==> src/rtl/gray_rx_monitor.sv <==
// gray_rx_monitor: registers Gray samples, converts them to binary and checks that
// each valid sample is a +1 step or a hold, reporting lock, errors and wrap.
module gray_rx_monitor #(
    parameter int W      = 8,
    parameter int CW     = 4,
    parameter int LOCK_N = 4
) (
    input  logic          clk,
    input  logic          rst_n,
    input  logic          en,
    input  logic [W-1:0]  gray_in,
    input  logic          clr_err,
    output logic [W-1:0]  bin_out,
    output logic          bin_valid,
    output logic          step_err,
    output logic          wrap,
    output logic          locked,
    output logic [CW-1:0] err_cnt
);
    localparam int GW = $clog2(LOCK_N + 1);

    typedef enum logic {ACQUIRE, TRACK} state_t;

    state_t        state, state_n;
    logic [W-1:0]  g_q, nb;
    logic          v_q, step_n, wrap_n, lock_n;
    logic [GW-1:0] good_cnt, good_n;
    logic [CW-1:0] err_n;

    for (genvar i = 0; i < W; i++) begin : g2b
        assign nb[i] = ^g_q[W-1:i];
    end

    always_comb begin
        state_n = state;
        good_n  = good_cnt;
        lock_n  = locked;
        step_n  = 1'b0;
        wrap_n  = 1'b0;
        if (v_q) begin
            if (state == ACQUIRE) begin
                state_n = TRACK;
                good_n  = '0;
            end else if (nb == bin_out + W'(1)) begin
                good_n = (good_cnt == GW'(LOCK_N)) ? good_cnt : good_cnt + GW'(1);
                lock_n = locked | (good_n == GW'(LOCK_N));
                wrap_n = &bin_out;
            end else if (nb != bin_out) begin
                step_n = 1'b1;
                lock_n = 1'b0;
                good_n = '0;
            end
        end
        // a clear coinciding with a new error keeps that error counted
        err_n = clr_err ? CW'(step_n) : (step_n && !(&err_cnt)) ? err_cnt + CW'(1) : err_cnt;
    end

    always_ff @(posedge clk or negedge rst_n) begin
        if (!rst_n) begin
            state     <= ACQUIRE;
            g_q       <= '0;
            v_q       <= 1'b0;
            bin_out   <= '0;
            bin_valid <= 1'b0;
            step_err  <= 1'b0;
            wrap      <= 1'b0;
            locked    <= 1'b0;
            err_cnt   <= '0;
            good_cnt  <= '0;
        end else begin
            state     <= state_n;
            v_q       <= en;
            g_q       <= en ? gray_in : g_q;
            bin_out   <= v_q ? nb : bin_out;
            bin_valid <= v_q;
            step_err  <= step_n;
            wrap      <= wrap_n;
            locked    <= lock_n;
            err_cnt   <= err_n;
            good_cnt  <= good_n;
        end
    end
endmodule

==> config.mk <==
export PLATFORM = ihp-sg13g2
export DESIGN_NAME = gray_rx_monitor
export DESIGN_NICKNAME = d
export VERILOG_FILES = /design/src/rtl/gray_rx_monitor.sv
export SDC_FILE = /design/constraint.sdc
export NUM_CORES = 1
export LEC_CHECK = 0
export ABC_AREA = 1
export BUFFER_PORTS_ARGS = -buffer_cell sg13g2_buf_2
export CORE_MARGIN = 22
export CORE_UTILIZATION = 25
export CTS_CLUSTER_DIAMETER = 200
export DETAILED_ROUTE_END_ITERATION = 7
export SYNTH_ARGS = -nofsm -noshare
export SYNTH_HDL_FRONTEND = slang
export SYNTH_SLANG_ARGS = --single-unit
==> constraint.sdc <==
create_clock -name clk -period 2.7 [get_ports clk]
set_input_delay 0.54 -clock clk [delete_from_list [all_inputs] [get_ports clk]]
set_output_delay 0.54 -clock clk [all_outputs]
set_load 0.02 [all_outputs]
==> ihp-sg13g2_excerpts/config.mk <==
# Some lines of ihp-sg13g2/config.mk
# The design's config.mk overrides what is set with ?=.
export DONT_USE_CELLS += \
sg13g2_lgcp_1 \
sg13g2_sighold \
sg13g2_slgcp_1 \
sg13g2_dfrbp_2
export MIN_ROUTING_LAYER    ?= Metal2
export MAX_ROUTING_LAYER    ?= Metal5
==> ihp-sg13g2_excerpts/tech.lef <==
# Some lines of ihp-sg13g2/lef/sg13g2_tech.lef
LAYER Metal2
  TYPE ROUTING ;
  DIRECTION VERTICAL ;
  PITCH 0.48 ;
  WIDTH 0.20 ;
END Metal2
LAYER Metal3
  TYPE ROUTING ;
  DIRECTION HORIZONTAL ;
  PITCH 0.42 ;
  WIDTH 0.20 ;
END Metal3
LAYER Metal4
  TYPE ROUTING ;
  DIRECTION VERTICAL ;
  PITCH 0.48 ;
  WIDTH 0.20 ;
END Metal4
LAYER Metal5
  TYPE ROUTING ;
  DIRECTION HORIZONTAL ;
  PITCH 0.42 ;
  WIDTH 0.20 ;
END Metal5
# Some lines of ihp-sg13g2/lef/sg13g2_stdcell.lef
SITE CoreSite
  CLASS CORE ;
  SIZE 0.48 BY 3.78 ;
END CoreSite
==> ihp-sg13g2_excerpts/setRC.tcl <==
# Some lines of ihp-sg13g2/setRC.tcl
# Resistance in kohm and capacitance in pF, per um of wire. Final timing uses extracted values instead.
set_layer_rc -layer Metal2 -resistance 2.53519E-03 -capacitance 1.69121E-04
set_layer_rc -layer Metal3 -resistance 1.54329E-03 -capacitance 1.82832E-04
set_layer_rc -layer Metal4 -resistance 6.31424E-04 -capacitance 1.66454E-04
set_layer_rc -layer Metal5 -resistance 6.84051E-04 -capacitance 8.57431E-05
set_wire_rc -signal -resistance 2.07259E-03 -capacitance 1.73072E-04
set_wire_rc -clock -resistance 2.48603E-03 -capacitance 1.44812E-04
==> ihp-sg13g2_excerpts/cells.lib <==
/* Excerpt of the cell library that the flow read, with its values unchanged. Cells: for some kinds
   of gate, the type with the most instances after synthesis of run 1. It also covers part of the
   worst setup path after layout of run 1. Some of that path's arcs have their delay table, in full.
   The other tables are samples, cut to their first index points. Other cells, attributes and tables
   are omitted. */
/* ihp-sg13g2/lib/sg13g2_stdcell_typ_1p20V_25C.lib */
library (sg13g2_stdcell_typ_1p20V_25C) {
  delay_model : table_lookup;
  capacitive_load_unit (1,pf);
  leakage_power_unit : "1pW";
  time_unit : "1ns";
  voltage_unit : "1V";
  input_threshold_pct_fall : 50;
  input_threshold_pct_rise : 50;
  nom_temperature : 25;
  nom_voltage : 1.2;
  output_threshold_pct_fall : 50;
  output_threshold_pct_rise : 50;
  slew_lower_threshold_pct_fall : 20;
  slew_lower_threshold_pct_rise : 20;
  slew_upper_threshold_pct_fall : 80;
  slew_upper_threshold_pct_rise : 80;
  operating_conditions (sg13g2_stdcell_typ_1p20V_25C) {
    process : 1;
    temperature : 25;
    voltage : 1.2;
  }
  lu_table_template (TIMING_DELAY_7x7ds1) {
    variable_1 : input_net_transition;
    variable_2 : total_output_net_capacitance;
  }
  power_lut_template (passive_POWER_7x1ds1) {
    variable_1 : input_transition_time;
  }
  cell (sg13g2_dfrbpq_1) {
    area : 48.9888;
    cell_leakage_power : 510.516;
    pin (Q) {
      direction : "output";
      function : "IQ";
    }
    pin (CLK) {
      direction : "input";
      capacitance : 0.00276968;
      internal_power () {
        rise_power (passive_POWER_7x1ds1) {
          index_1 ("0.0186, 0.0966");
          values ( \
            "0.0110468, 0.0106605" \
          );
        }
      }
    }
    pin (D) {
      direction : "input";
      capacitance : 0.00141962;
    }
    pin (RESET_B) {
      direction : "input";
      capacitance : 0.00508666;
    }
    ff (IQ,IQN) {
      clear : "RESET_B'";
      clocked_on : "CLK";
      next_state : "D";
    }
  }
  cell (sg13g2_inv_1) {
    area : 5.4432;
    cell_leakage_power : 63.0032;
    pin (Y) {
      direction : "output";
      function : "!(A)";
    }
    pin (A) {
      direction : "input";
      capacitance : 0.00286745;
    }
  }
  cell (sg13g2_nand2_1) {
    area : 7.2576;
    cell_leakage_power : 81.2456;
    pin (Y) {
      direction : "output";
      function : "!(A*B)";
    }
    pin (A) {
      direction : "input";
      capacitance : 0.00288593;
    }
    pin (B) {
      direction : "input";
      capacitance : 0.00297812;
    }
  }
  cell (sg13g2_nand2_2) {
    area : 10.8864;
    pin (Y) {
      direction : "output";
      function : "!(A*B)";
      timing () {
        related_pin : "A";
        timing_sense : negative_unate;
        timing_type : combinational;
        cell_rise (TIMING_DELAY_7x7ds1) {
          index_1 ("0.0186, 0.0966, 0.174, 0.3294, 0.6408, 1.263, 2.5074");
          index_2 ("0.001, 0.0468, 0.078, 0.1296, 0.216, 0.36, 0.6");
          values ( \
            "0.0204448, 0.0866931, 0.130066, 0.201709, 0.321519, 0.521535, 0.854174", \
            "0.0389719, 0.129352, 0.17423, 0.246253, 0.366263, 0.566894, 0.898911", \
            "0.0479238, 0.162963, 0.213153, 0.287989, 0.408361, 0.608127, 0.94122", \
            "0.0586559, 0.215349, 0.278572, 0.365618, 0.493871, 0.696396, 1.0294", \
            "0.0700427, 0.290943, 0.376267, 0.490198, 0.644725, 0.866484, 1.20814", \
            "0.0791267, 0.387389, 0.510154, 0.665455, 0.870482, 1.14542, 1.53377", \
            "0.0791996, 0.503868, 0.678895, 0.90381, 1.19155, 1.56492, 2.05927" \
          );
        }
      }
    }
    pin (A) {
      direction : "input";
      capacitance : 0.00559162;
    }
    pin (B) {
      direction : "input";
      capacitance : 0.00571313;
    }
  }
  cell (sg13g2_nor2b_2) {
    area : 12.7008;
    pin (Y) {
      direction : "output";
      function : "!(A+!B_N)";
      timing () {
        related_pin : "A";
        timing_sense : negative_unate;
        timing_type : combinational;
        cell_rise (TIMING_DELAY_7x7ds1) {
          index_1 ("0.0186, 0.0966, 0.174, 0.3294, 0.6408, 1.263, 2.5074");
          index_2 ("0.001, 0.0468, 0.078, 0.1296, 0.216, 0.36, 0.6");
          values ( \
            "0.0307219, 0.166918, 0.257092, 0.405377, 0.653767, 1.06762, 1.75655", \
            "0.0513053, 0.202243, 0.292557, 0.441398, 0.690123, 1.10406, 1.79484", \
            "0.0617032, 0.235822, 0.327424, 0.476224, 0.724669, 1.13937, 1.82792", \
            "0.0761514, 0.293664, 0.394833, 0.548381, 0.797729, 1.21153, 1.90119", \
            "0.0947806, 0.380969, 0.505954, 0.681406, 0.944173, 1.36145, 2.05083", \
            "0.118572, 0.500238, 0.662401, 0.883606, 1.19224, 1.64553, 2.34493", \
            "0.148311, 0.654464, 0.874507, 1.16672, 1.56439, 2.11179, 2.89584" \
          );
        }
      }
    }
    pin (A) {
      direction : "input";
      capacitance : 0.00567165;
    }
    pin (B_N) {
      direction : "input";
      capacitance : 0.00268047;
    }
  }
  cell (sg13g2_o21ai_1) {
    area : 9.072;
    cell_leakage_power : 126.64;
    pin (Y) {
      direction : "output";
      function : "!((A1+A2)*B1)";
    }
    pin (A1) {
      direction : "input";
      capacitance : 0.00337155;
    }
    pin (A2) {
      direction : "input";
      capacitance : 0.0033406;
    }
    pin (B1) {
      direction : "input";
      capacitance : 0.00320963;
    }
  }
}
Use of the excerpt's cells after synthesis of run 1
- instances and area (cell ; count ; total area (sq um)):
    nand2_1 ; 35 ; 254.0
    dfrbpq_1 ; 29 ; 1420.7
    o21ai_1 ; 19 ; 172.4
    inv_1 ; 19 ; 103.4
    nand2_2 ; 18 ; 196.0
    nor2b_2 ; 1 ; 12.7
    types not in the excerpt (18) ; 78 ; 758.4
    total ; 199 ; 2917.6

Worst setup path after layout of run 1, arc by arc
With extracted wires. A load is pins plus wire; the timer also models wire resistance, so a delay can differ from the table's value at that load.
- kind: reg-to-reg
- launch clock arrival: 0.2211 ns
- arc by arc (cell ; timing arc ; edge in and out ; wire delay to the input (ns) ; slew at the input (ns) ; load (pF) ; arc delay (ns) ; output arrival (ns)):
    dfrbpq_1 ; CLK to Q ; rise to rise ; 0.0000 ; 0.0362 ; 0.0244 ; 0.2328 ; 0.4539
    inv_4 ; A to Y ; rise to fall ; 0.0001 ; 0.1048 ; 0.0166 ; 0.0476 ; 0.5016
    nand2_2 ; A to Y ; fall to rise ; 0.0002 ; 0.0318 ; 0.0137 ; 0.0430 ; 0.5448
    nand3_1 ; A to Y ; rise to fall ; 0.0001 ; 0.0406 ; 0.0140 ; 0.1322 ; 0.6770
    nand3_1 ; B to Y ; fall to rise ; 0.0002 ; 0.1368 ; 0.0156 ; 0.1231 ; 0.8003
    nand3_1 ; B to Y ; rise to fall ; 0.0001 ; 0.0966 ; 0.0152 ; 0.1703 ; 0.9708
    nand3_1 ; B to Y ; fall to rise ; 0.0001 ; 0.1479 ; 0.0090 ; 0.1000 ; 1.0710
    nand3_1 ; B to Y ; rise to fall ; 0.0001 ; 0.0739 ; 0.0186 ; 0.1825 ; 1.2535
    nand2_2 ; B to Y ; fall to rise ; 0.0002 ; 0.1730 ; 0.0170 ; 0.0983 ; 1.3520
    nand2_2 ; A to Y ; rise to fall ; 0.0001 ; 0.0721 ; 0.0062 ; 0.0552 ; 1.4074
    nand2_2 ; A to Y ; fall to rise ; 0.0000 ; 0.0398 ; 0.0114 ; 0.0420 ; 1.4494
    inv_2 ; A to Y ; rise to fall ; 0.0001 ; 0.0468 ; 0.0061 ; 0.0306 ; 1.4801
    nand2_2 ; B to Y ; fall to rise ; 0.0001 ; 0.0199 ; 0.0107 ; 0.0390 ; 1.5191
    nor2_2 ; A to Y ; rise to fall ; 0.0001 ; 0.0411 ; 0.0096 ; 0.0432 ; 1.5624
    nor2b_2 ; A to Y ; fall to rise ; 0.0000 ; 0.0292 ; 0.0200 ; 0.0906 ; 1.6531
    nand3_1 ; A to Y ; rise to fall ; 0.0002 ; 0.0975 ; 0.0186 ; 0.1856 ; 1.8389
    nand2_2 ; A to Y ; fall to rise ; 0.0002 ; 0.1772 ; 0.0088 ; 0.0678 ; 1.9069
    nand2_1 ; A to Y ; rise to fall ; 0.0001 ; 0.0543 ; 0.0042 ; 0.0552 ; 1.9622
    nand2_1 ; A to Y ; fall to rise ; 0.0000 ; 0.0425 ; 0.0036 ; 0.0374 ; 1.9996
- arrival time: 1.9997 ns
- required time: 2.8044 ns
- path slack: 0.8047 ns

==> results of run 1 <==
[power groups by stage]
stage / registers (mW) / clock network (mW) / logic [mW]
floorplan: 0.664 / 0 / 0.138
global placement: 0.653 / 0 / 0.214
detailed placement: 0.653 / 0 / 0.215
CTS: 0.648 / 0.241 / 0.216
global route: 0.651 / 0.260 / 0.238
finish: 0.647 / 0.235 / 0.213
[cell families after synthesis]
kind of cell	synth area share
mux	0.00622
compound gates	0.0821
xor+xnor	0.0498
simple gates	0.322
buf+inv	0.0529
flops	0.487
[worst max-delay path by stage]
stage	to	slack, ns
5_1_grt	err_cnt[2]	0.56
4_1_cts	err_cnt[2]	0.81
6_report	err_cnt[2]	0.80
3_3_place_gp	err_cnt[2]	0.88
2_1_floorplan	err_cnt[0]	1.05
3_5_place_dp	err_cnt[2]	0.83
[registers in the layout, summed over array words and instances (netlist names)]
signal     flops
step_err       1
bin_valid      1
err_cnt        4
v_q            1
state          1
wrap           1
bin_out        8
g_q            8
locked         1
good_cnt       3
[routing by layer]
layer	vias up	GRT usage	share of wire
Metal3	13	0.0551	0.47
Metal5	-	0	0
Metal1	757	-	-
Metal2	589	0.0789	0.52
Metal4	0	0	0.012
[worst max-delay path, delay by kind of cell, from the launching register on]
family / cells / cell delay [ns]
buf+inv: 2 / 0.08
simple gates: 16 / 1.47
flops: 1 / 0.23
[final cells by class]
cell class | count | area [sq um]
Multi-Input combinational cell | 145 | 1340
Timing Repair Buffer | 34 | 296
Clock buffer | 9 | 131
Clock inverter | 3 | 16.3
Sequential cell | 29 | 1420
Fill cell | 786 | 8040
Inverter | 22 | 132
[placed cells by master (no fill, tap or decap), types with 2 or more instances in the layout]
| master | count |
|---|---|
| dfrbpq_1 | 29 |
| nand2b_1 | 4 |
| buf_2 | 27 |
| inv_4 | 2 |
| nand3_1 | 26 |
| buf_1 | 7 |
| nand2_1 | 35 |
| nor2_1 | 12 |
| a21oi_1 | 6 |
| nand2_2 | 18 |
| o21ai_1 | 19 |
| xnor2_1 | 9 |
| buf_4 | 9 |
| nor3_1 | 4 |
| nor2b_1 | 3 |
| inv_1 | 22 |
==> results by group, run 1 <==
Yosys
  • Post-synth top area share: 0.487
  • Sequential area share after synthesis: 0.487
  • Mapped Area: 2920 sq um
  • Syn Area/Cell: 14.7 sq um
  • Post-synth top flop: dfrbpq_1
  • Yosys cell types: 24
  • Largest cells by area after synthesis: dfrbpq_1 (49%), nand2_1 (8.7%), nand3_1 (8.1%)
  • Yosys warns: 1
  • Flops & latches, synth: 29
  • Dominant cell type by area after synthesis: dfrbpq_1
  • Post-Syn Nets: 211
  • Cell with the most instances after synthesis: nand2_1
  • Synth cell count leaders: nand2_1 (35), dfrbpq_1 (29), nand3_1 (26), inv_1 (19), o21ai_1 (19)
  • Cells after Synth: 199

Routing
  • DRT Pass-1 Iters: 4
  • Wire length on Metal4: 62 um
  • Drc violations: 0
  • DRT Metal2 WL: 2660 um
  • Vias post-DR: 1359
  • WL final: 5160 um
  • DR iter-0 viols: 42
  • DR WL/cell: 21.3 um
  • Length of routed Metal3 wiring: 2440 um
  • Antenna-violating nets left: 0
  • Via/cell ratio: 5.62

Timing
  • Final Slew Violations: 0
  • Max-fanout violation count: 0
  • Final Skew: 0.00847 ns
  • Minimum clock period after layout: 1.90 ns
  • Worst slew pin tran: 0.246 ns
  • RSZ-0062 raised after global routing: false
  • Max-slew headroom: 0.902
  • Fmax: 528 MHz
  • Setup-failing EPs final: 0
  • Fin Setup TNS: 0 ns
  • Worst hold slack: 0.264 ns
  • Period utilization: 0.702
  • Endpoints failing hold: 0
  • Final Worst Setup Slack: 0.805 ns

Power and ir drop
  • Switching pwr: 260 uW
  • Clk network pwr share: 0.214
  • Cell-internal power: 834 uW
  • Leak pwr: 513 nW
  • Pwr Total: 1.09 mW
  • Combinational share of power: 0.195
  • PD cells: 328 nW/um^2
  • Sw frac: 0.237
  • Seq pwr share: 0.591
  • Peak VDD IR: 1.32 mV

Global route
  • GRT Total Usage: 0.0328
  • GRT overflow: 0
  • First-pass GRT wire length: 8300 um
  • Largest net degree at the start of global routing: 9
  • Initial antenna violation count: 0
  • Number of global-route vias before repair: 1386

Critical path
  • Worst Path Arrival: 2.00 ns
  • R2r endpoint: err_cnt[2]
  • Worst reg2reg setup slack: 0.80 ns
  • WP data required: 2.80 ns
  • Setup crit end kind: register
  • R2r startpoint: g_q[7]
  • Register-to-Register Path Depth: 18
  • Crit-path cells: inv_4, nand2_2, nand3_1, nand3_1, nand3_1, nand3_1, nand3_1, nand2_2, nand2_2, nand2_2, inv_2, nand2_2, nor2_2, nor2b_2, nand3_1, nand2_2, nand2_1, nand2_1
  • Worst setup SP type: register
  • Crit path from: g_q[7]
  • Critical path's slowest cell: dfrbpq_1
  • CP peak stage delay: 0.23 ns
  • CP Max Fanout: 5
  • Worst setup path category: register to register

Floorplanning
  • Core area: 11400 sq um
  • DIE WIDTH: 152 um
  • Tapcell Cnt: 0
  • Row cnt: 28
  • DIE HEIGHT: 152 um
  • Die ar.: 23100 sq um
  • Num ports: 28
  • Initial Util: 0.256

Clocking
  • # hold bufs at CTS: 0
  • Clock buffers created by TritonCTS: 9
  • Max Buffers Root-to-Sink: 2
  • CTS tree: done
  • Sink Count: 29
  • CTS Root Cell: buf_4
  • Post-CTS Resized: 0
  • CTS clk-pin slew, worst paths: 0.04 ns
  • Clock latency on the worst-skew pair: 0.23 ns
  • Post-CTS Setup Inserts: 0
  • H-Tree Level Count: 3

Finish
  • Finished Layout Cells: 242
  • Share of cells above drive strength 1: 0.248
  • Final Util: 0.293
  • Design area: 3340 sq um
  • Final net count: 253
  • Total inserted antenna cells: 0
  • Area Overhead vs Synth: 14.4%

Placed design
  • Setup WS pre-CTS: 0.829 ns
  • Post-DP HPWL: 4180 um
  • Placed cell areas: 3190 sq um
  • Port bufs: 27
  • Routability cong.: 0.486
  • Placed cell count: 230

Min path
  • Hold crit path type: register to register
  • Hold path depth: 0
  • Worst hold start: v_q
  • Worst Hold End: bin_valid

Run
  • Max_cap viols: 0

Run status
  • Status: finished, final reports clean
Power figures use the tool's default switching activity.
==> run 2, diff against run 1 <==
==> constraint.sdc (replaced) <==
create_clock -name clk -period 1.7 [get_ports clk]
set_input_delay 0.34 -clock clk [delete_from_list [all_inputs] [get_ports clk]]
set_output_delay 0.34 -clock clk [all_outputs]
set_load 0.02 [all_outputs]
==> results by group, run 2 (synthesized netlist as in run 1, its figures left out) <==
Run status
  • Status: finished with violations (was finished, final reports clean)
  • Failing checks: negative setup slack

Routing
  • Drc violations: 0 (unchanged)
  • DRT Pass-1 Iters: 4 (unchanged)
  • DR iter-0 viols: 57 (was 42)
  • Via/cell ratio: 5.28 (was 5.62)
  • WL final: 5460 um (was 5160 um)
  • Antenna-violating nets left: 0 (unchanged)
  • Vias post-DR: 1509 (was 1359)
  • DR WL/cell: 19.1 um (was 21.3 um)

Floorplanning
  • Core area: 11400 sq um (unchanged)
  • DIE HEIGHT: 152 um (unchanged)
  • Initial Util: 0.256 (unchanged)
  • DIE WIDTH: 152 um (unchanged)
  • Die ar.: 23100 sq um (unchanged)
  • Tapcell Cnt: 0 (unchanged)
  • Row cnt: 28 (unchanged)
  • Num ports: 28 (unchanged)

Power and ir drop
  • Leak pwr: 492 nW (was 513 nW)
  • PD cells: 487 nW/um^2 (was 328 nW/um^2)
  • Pwr Total: 1.80 mW (was 1.09 mW)
  • Peak VDD IR: 5.78 mV (was 1.32 mV)

Placed design
  • Post-DP HPWL: 4290 um (was 4180 um)
  • Port bufs: 27 (unchanged)
  • Routability cong.: 0.488 (was 0.486)
  • Placed cell areas: 3450 sq um (was 3190 sq um)

Timing
  • RSZ-0062 raised after global routing: true (was false)
  • Endpoints failing hold: 0 (unchanged)
  • Final Slew Violations: 0 (unchanged)
  • Final Skew: 0.00440 ns (was 0.00847 ns)
  • Max-slew headroom: 0.906 (was 0.902)
  • Minimum clock period after layout: 1.85 ns (was 1.90 ns)
  • Period utilization: 1.09 (was 0.702)
  • Fmax: 541 MHz (was 528 MHz)
  • Max-fanout violation count: 0 (unchanged)
  • Final Worst Setup Slack: -0.147 ns (was 0.805 ns)
  • Setup-failing EPs final: 9 (was 0)
  • Worst slew pin tran: 0.236 ns (was 0.246 ns)

Global route
  • Metal2 Track Usage GR: 0.0850 (was 0.0789)
  • GRT overflow: 0 (unchanged)
  • GRT Total Usage: 0.0337 (was 0.0328)
  • Metal3 Resource Use GR: 0.0521 (was 0.0551)
  • Largest net degree at the start of global routing: 9 (unchanged)
  • First-pass GRT wire length: 8570 um (was 8300 um)
  • Initial antenna violation count: 0 (unchanged)
  • GR Layer Usage Metal4: 0.00197 (was 0)
  • Number of global-route vias before repair: 1482 (was 1386)
  • Busiest grt layer: Metal2 (unchanged)

Finish
  • Area Overhead vs Synth: 26.9% (was 14.4%)
  • Biggest registers after layout: bin_out x8, g_q x8, err_cnt x4 (unchanged)
  • Final net count: 297 (was 253)
  • Most frequent cells in the layout: buf_1 (49), nand2_1 (33), dfrbpq_1 (27), buf_2 (27), nand3_1 (26) (was nand2_1 (35), dfrbpq_1 (29), buf_2 (27))
  • Design area: 3700 sq um (was 3340 sq um)
  • Final Util: 0.325 (was 0.293)
  • Total inserted antenna cells: 0 (unchanged)
  • Share of cells above drive strength 1: 0.241 (was 0.248)
  • Filler instances: 777 (was 786)
  • Most common cell after layout, fill and taps aside: buf_1 (was nand2_1)

Critical path
  • Worst setup SP type: register (unchanged)
  • Setup crit end kind: register (unchanged)
  • Worst setup path category: register to register (unchanged)
  • CP Max Fanout: 4 (was 5)
  • WP data required: 1.80 ns (was 2.80 ns)
  • Worst Path Arrival: 1.95 ns (was 2.00 ns)

Clocking
  • Clock buffers created by TritonCTS: 9 (unchanged)
  • Max Buffers Root-to-Sink: 2 (unchanged)
  • Clock latency on the worst-skew pair: 0.22 ns (was 0.23 ns)
  • CTS clk-pin slew, worst paths: 0.04 ns (about the same)
  • # hold bufs at CTS: 0 (unchanged)
  • CTS tree: done (unchanged)
  • CTS Root Cell: buf_4 (unchanged)
  • H-Tree Level Count: 3 (unchanged)
  • Sink Count: 29 (unchanged)

Run
  • Max_cap viols: 0 (unchanged)

Min path
  • Hold crit path type: input port to register (was register to register)
[run 2: where the power goes]
part           switching, mW  internal [mW]  total [mW]
Combinational          0.232          0.185       0.417
Clock                  0.165          0.198       0.364
Sequential            0.0318          0.990        1.02
Total                  0.429           1.37        1.80
[run 2: worst paths after layout]
kind / from / slack, ns / depth (start not counted) / end
min reg2reg: good_cnt[2] / 0.29 / 2 / good_cnt[2]
min in group asynchronous: rst_n / 0.32 / 1 / v_q
max: g_q[6] / -0.15 / 18 / err_cnt[2]
min: en / 0.23 / 1 / v_q
max reg2reg: g_q[6] / -0.15 / 18 / err_cnt[2]
max in group asynchronous: rst_n / 0.95 / 3 / bin_out[2]
[run 2: what timing repair did]
| action | in CTS | in global routing |
|---|---|---|
| setup buffers | 5 | 6 |
| gates resized for setup | 3 | 4 |
| setup endpoints to repair | 9 | 10 |
| pin swaps | 3 | 6 |
[run 2: per-layer routing]
metal | up-vias | wire length [um]
Metal1 | 842 | -
Metal2 | 648 | 3020
Metal3 | 19 | 2330
Metal4 | 0 | 114
Metal5 | - | 0
[run 2: final cells by class]
cell class | count | area (sq um) | area share
Sequential cell | 29 | 1420 | 0.385
Inverter | 22 | 132 | 0.0358
Clock buffer | 9 | 131 | 0.0353
Clock inverter | 3 | 16.3 | 0.00441
Multi-Input combinational cell | 145 | 1370 | 0.370
Timing Repair Buffer | 78 | 630 | 0.170
[run 2: stage by stage]
step	setup WS (ns)	cells	hold WS [ns]	setup TNS, ns
after detailed placement	-0.154	265	0.284	-0.886
after global placement	-0.122	265	0.280	-0.588
after floorplan	0.0519	199	0.191	0
after CTS	-0.0612	282	0.218	-0.248
after global routing	-0.316	286	0.209	-2.44
final	-0.147	286	0.231	-0.958
[run 2: worst max-delay path, stage by stage (launching register included)]
cell and delay [ns]:
dfrbpq_2 0.21, inv_4 0.03, nand2_2 0.04, nand3_1 0.13
nand3_1 0.11, nand3_1 0.16, nand2_2 0.09, nand2_2 0.06
nand3_1 0.05, buf_4 0.11, nand2_2 0.07, nand2_2 0.05
nand3_1 0.09, nand2_2 0.05, nand3_1 0.16, nand3_1 0.09
buf_4 0.11, nand3_1 0.08, nand2_1 0.05
==> run 3, diff against run 2 <==
--- a/config.mk
+++ b/config.mk
@@ -11,6 +11,7 @@
 export CORE_UTILIZATION = 25
 export CTS_CLUSTER_DIAMETER = 200
 export DETAILED_ROUTE_END_ITERATION = 7
+export RECOVER_POWER = 25
 export SYNTH_ARGS = -nofsm -noshare
 export SYNTH_HDL_FRONTEND = slang
 export SYNTH_SLANG_ARGS = --single-unit
==> results by group, run 3 (synthesized netlist as in run 1, its figures left out) <==
Finish
  • Final Util: 0.325 (about the same)
  • Most frequent cells in the layout: buf_1 (51), nand2_1 (33), dfrbpq_1 (27) (was buf_1 (49), nand2_1 (33), dfrbpq_1 (27), buf_2 (27), nand3_1 (26))
  • Biggest registers after layout: bin_out x8, g_q x8, err_cnt x4 (unchanged)
  • Design area: 3700 sq um (about the same)
  • Share of cells above drive strength 1: 0.234 (was 0.241)
  • Total inserted antenna cells: 0 (unchanged)
  • Area Overhead vs Synth: 26.8% (was 26.9%)
  • Final net count: 297 (unchanged)
  • Most common cell after layout, fill and taps aside: buf_1 (unchanged)

Critical path
  • Worst setup SP type: register (unchanged)
  • Worst reg2reg setup slack: -0.15 ns (about the same)
  • Worst Path Arrival: 1.95 ns (about the same)
  • R2r endpoint: err_cnt[2] (unchanged)
  • Worst setup path category: register to register (unchanged)
  • WP data required: 1.80 ns (about the same)
  • Crit path from: g_q[6] (unchanged)
  • R2r startpoint: g_q[6] (unchanged)
  • Setup crit end kind: register (unchanged)
  • CP Max Fanout: 4 (unchanged)
  • Worst setup path end: err_cnt[2] (unchanged)
  • Register-to-Register Path Depth: 18 (unchanged)

Timing
  • Max-slew headroom: 0.906 (about the same)
  • Setup-failing EPs final: 9 (unchanged)
  • Period utilization: 1.09 (unchanged)
  • Worst slew pin tran: 0.236 ns (about the same)
  • Final Slew Violations: 0 (unchanged)
  • Final Worst Setup Slack: -0.147 ns (unchanged)
  • Endpoints failing hold: 0 (unchanged)
  • Fmax: 541 MHz (unchanged)
  • Max-fanout violation count: 0 (unchanged)
  • RSZ-0062 raised after global routing: true (unchanged)
  • Final Skew: 0.00440 ns (unchanged)
  • Minimum clock period after layout: 1.85 ns (unchanged)

Routing
  • Wire length on Metal4: 114 um (unchanged)
  • Antenna-violating nets left: 0 (unchanged)
  • Vias post-DR: 1509 (unchanged)
  • DR WL/cell: 19.1 um (about the same)
  • Top Metal Used: Metal4 (unchanged)
  • DRT Metal2 WL: 3010 um (was 3020 um)
  • DR iter-0 viols: 57 (unchanged)
  • DRT Pass-1 Iters: 4 (unchanged)
  • Drc violations: 0 (unchanged)
  • Length of routed Metal3 wiring: 2330 um (about the same)
  • Via/cell ratio: 5.28 (unchanged)
  • WL final: 5460 um (about the same)

Floorplanning
  • DIE HEIGHT: 152 um (unchanged)
  • Tapcell Cnt: 0 (unchanged)
  • Initial Util: 0.256 (unchanged)
  • DIE WIDTH: 152 um (unchanged)
  • Die ar.: 23100 sq um (unchanged)
  • Core area: 11400 sq um (unchanged)
  • Row cnt: 28 (unchanged)
  • Num ports: 28 (unchanged)

Clocking
  • CTS clk-pin slew, worst paths: 0.04 ns (about the same)
  • Sink Count: 29 (unchanged)
  • H-Tree Level Count: 3 (unchanged)
  • Clock latency on the worst-skew pair: 0.22 ns (about the same)
  • CTS Root Cell: buf_4 (unchanged)
  • Clock buffers created by TritonCTS: 9 (unchanged)
  • CTS tree: done (unchanged)
  • Max Buffers Root-to-Sink: 2 (unchanged)

Power and ir drop
  • Peak VDD IR: 5.78 mV (about the same)
  • Pwr Total: 1.80 mW (about the same)
  • Leak pwr: 492 nW (about the same)
  • PD cells: 487 nW/um^2 (about the same)

Placed design
  • Setup WS pre-CTS: -0.154 ns (unchanged)
  • Port bufs: 27 (unchanged)
  • Routability cong.: 0.488 (unchanged)
  • Post-DP HPWL: 4290 um (unchanged)
  • Placed cell areas: 3450 sq um (unchanged)

Global route
  • GRT Total Usage: 0.0337 (unchanged)
  • Largest net degree at the start of global routing: 9 (unchanged)
  • Number of global-route vias before repair: 1482 (unchanged)
  • Initial antenna violation count: 0 (unchanged)
  • First-pass GRT wire length: 8570 um (unchanged)
  • GRT overflow: 0 (unchanged)

Run status
  • Status: finished with violations (unchanged)
  • Failing checks: negative setup slack (unchanged)

Run
  • Max_cap viols: 0 (unchanged)

Min path
  • Hold crit path type: input port to register (unchanged)
==> run 3: changes by cell type in the layout (fill, tap and decap cells not counted) <==
cell	change
buf_1	+2
buf_2	-2
==> run 3: where the power goes <==
group | internal, mW | switching (mW)
sequential | 0.990 | 0.0318
clock | 0.198 | 0.165
combinational | 0.184 | 0.232
total | 1.37 | 0.429
==> run 3: metrics by stage <==
| stage | std cells | hold WS [ns] | TNS, ns |
|---|---|---|---|
| 2_1_floorplan | 199 | 0.191 | 0 |
| 3_3_place_gp | 265 | 0.280 | -0.588 |
| 3_5_place_dp | 265 | 0.284 | -0.886 |
| 4_1_cts | 282 | 0.218 | -0.248 |
| 5_1_grt | 286 | 0.230 | -2.44 |
| 6_report | 286 | 0.246 | -0.958 |
==> run 3: layout make-up <==
class | instances | area [sq um]
clock buffers | 9 | 131
clock inverters | 3 | 16.3
fillers | 779 | 7680
inverters | 22 | 132
multi-input cells | 145 | 1370
flip-flops and latches | 29 | 1420
repair buffers | 78 | 626
==> run 3: worst min-delay path by stage <==
stage / start / endpoint / slack, ns / cells after the start
floorplan: v_q / bin_valid / 0.19 / 0
global placement: locked / locked / 0.28 / 2
detailed placement: locked / locked / 0.28 / 2
CTS: en / v_q / 0.22 / 1
global route: en / v_q / 0.23 / 1
finish: en / v_q / 0.25 / 1
==> run 3: repair_timing <==
action / CTS / global route
setup endpoints to repair: 9 / 10
hold buffers: 0 / 0
gates resized for setup: 3 / 4
pin swaps: 3 / 6
cloned: 0 / 0
setup buffers: 5 / 6
==> run 3: critical path, cell delays in order (launching register included) <==
cell      delay (ns)
dfrbpq_2        0.21
inv_4           0.03
nand2_2         0.04
nand3_1         0.13
nand3_1         0.11
nand3_1         0.16
nand2_2         0.09
nand2_2         0.06
nand3_1         0.05
buf_4           0.11
nand2_2         0.07
nand2_2         0.05
nand3_1         0.09
nand2_2         0.05
nand3_1         0.16
nand3_1         0.09
buf_4           0.11
nand3_1         0.08
nand2_1         0.05
==> run 3: per-layer routing <==
metal,vias up,GRT usage
Metal5,-,0
Metal4,0,0.00197
Metal3,19,0.0521
Metal2,648,0.0850
Metal1,842,-
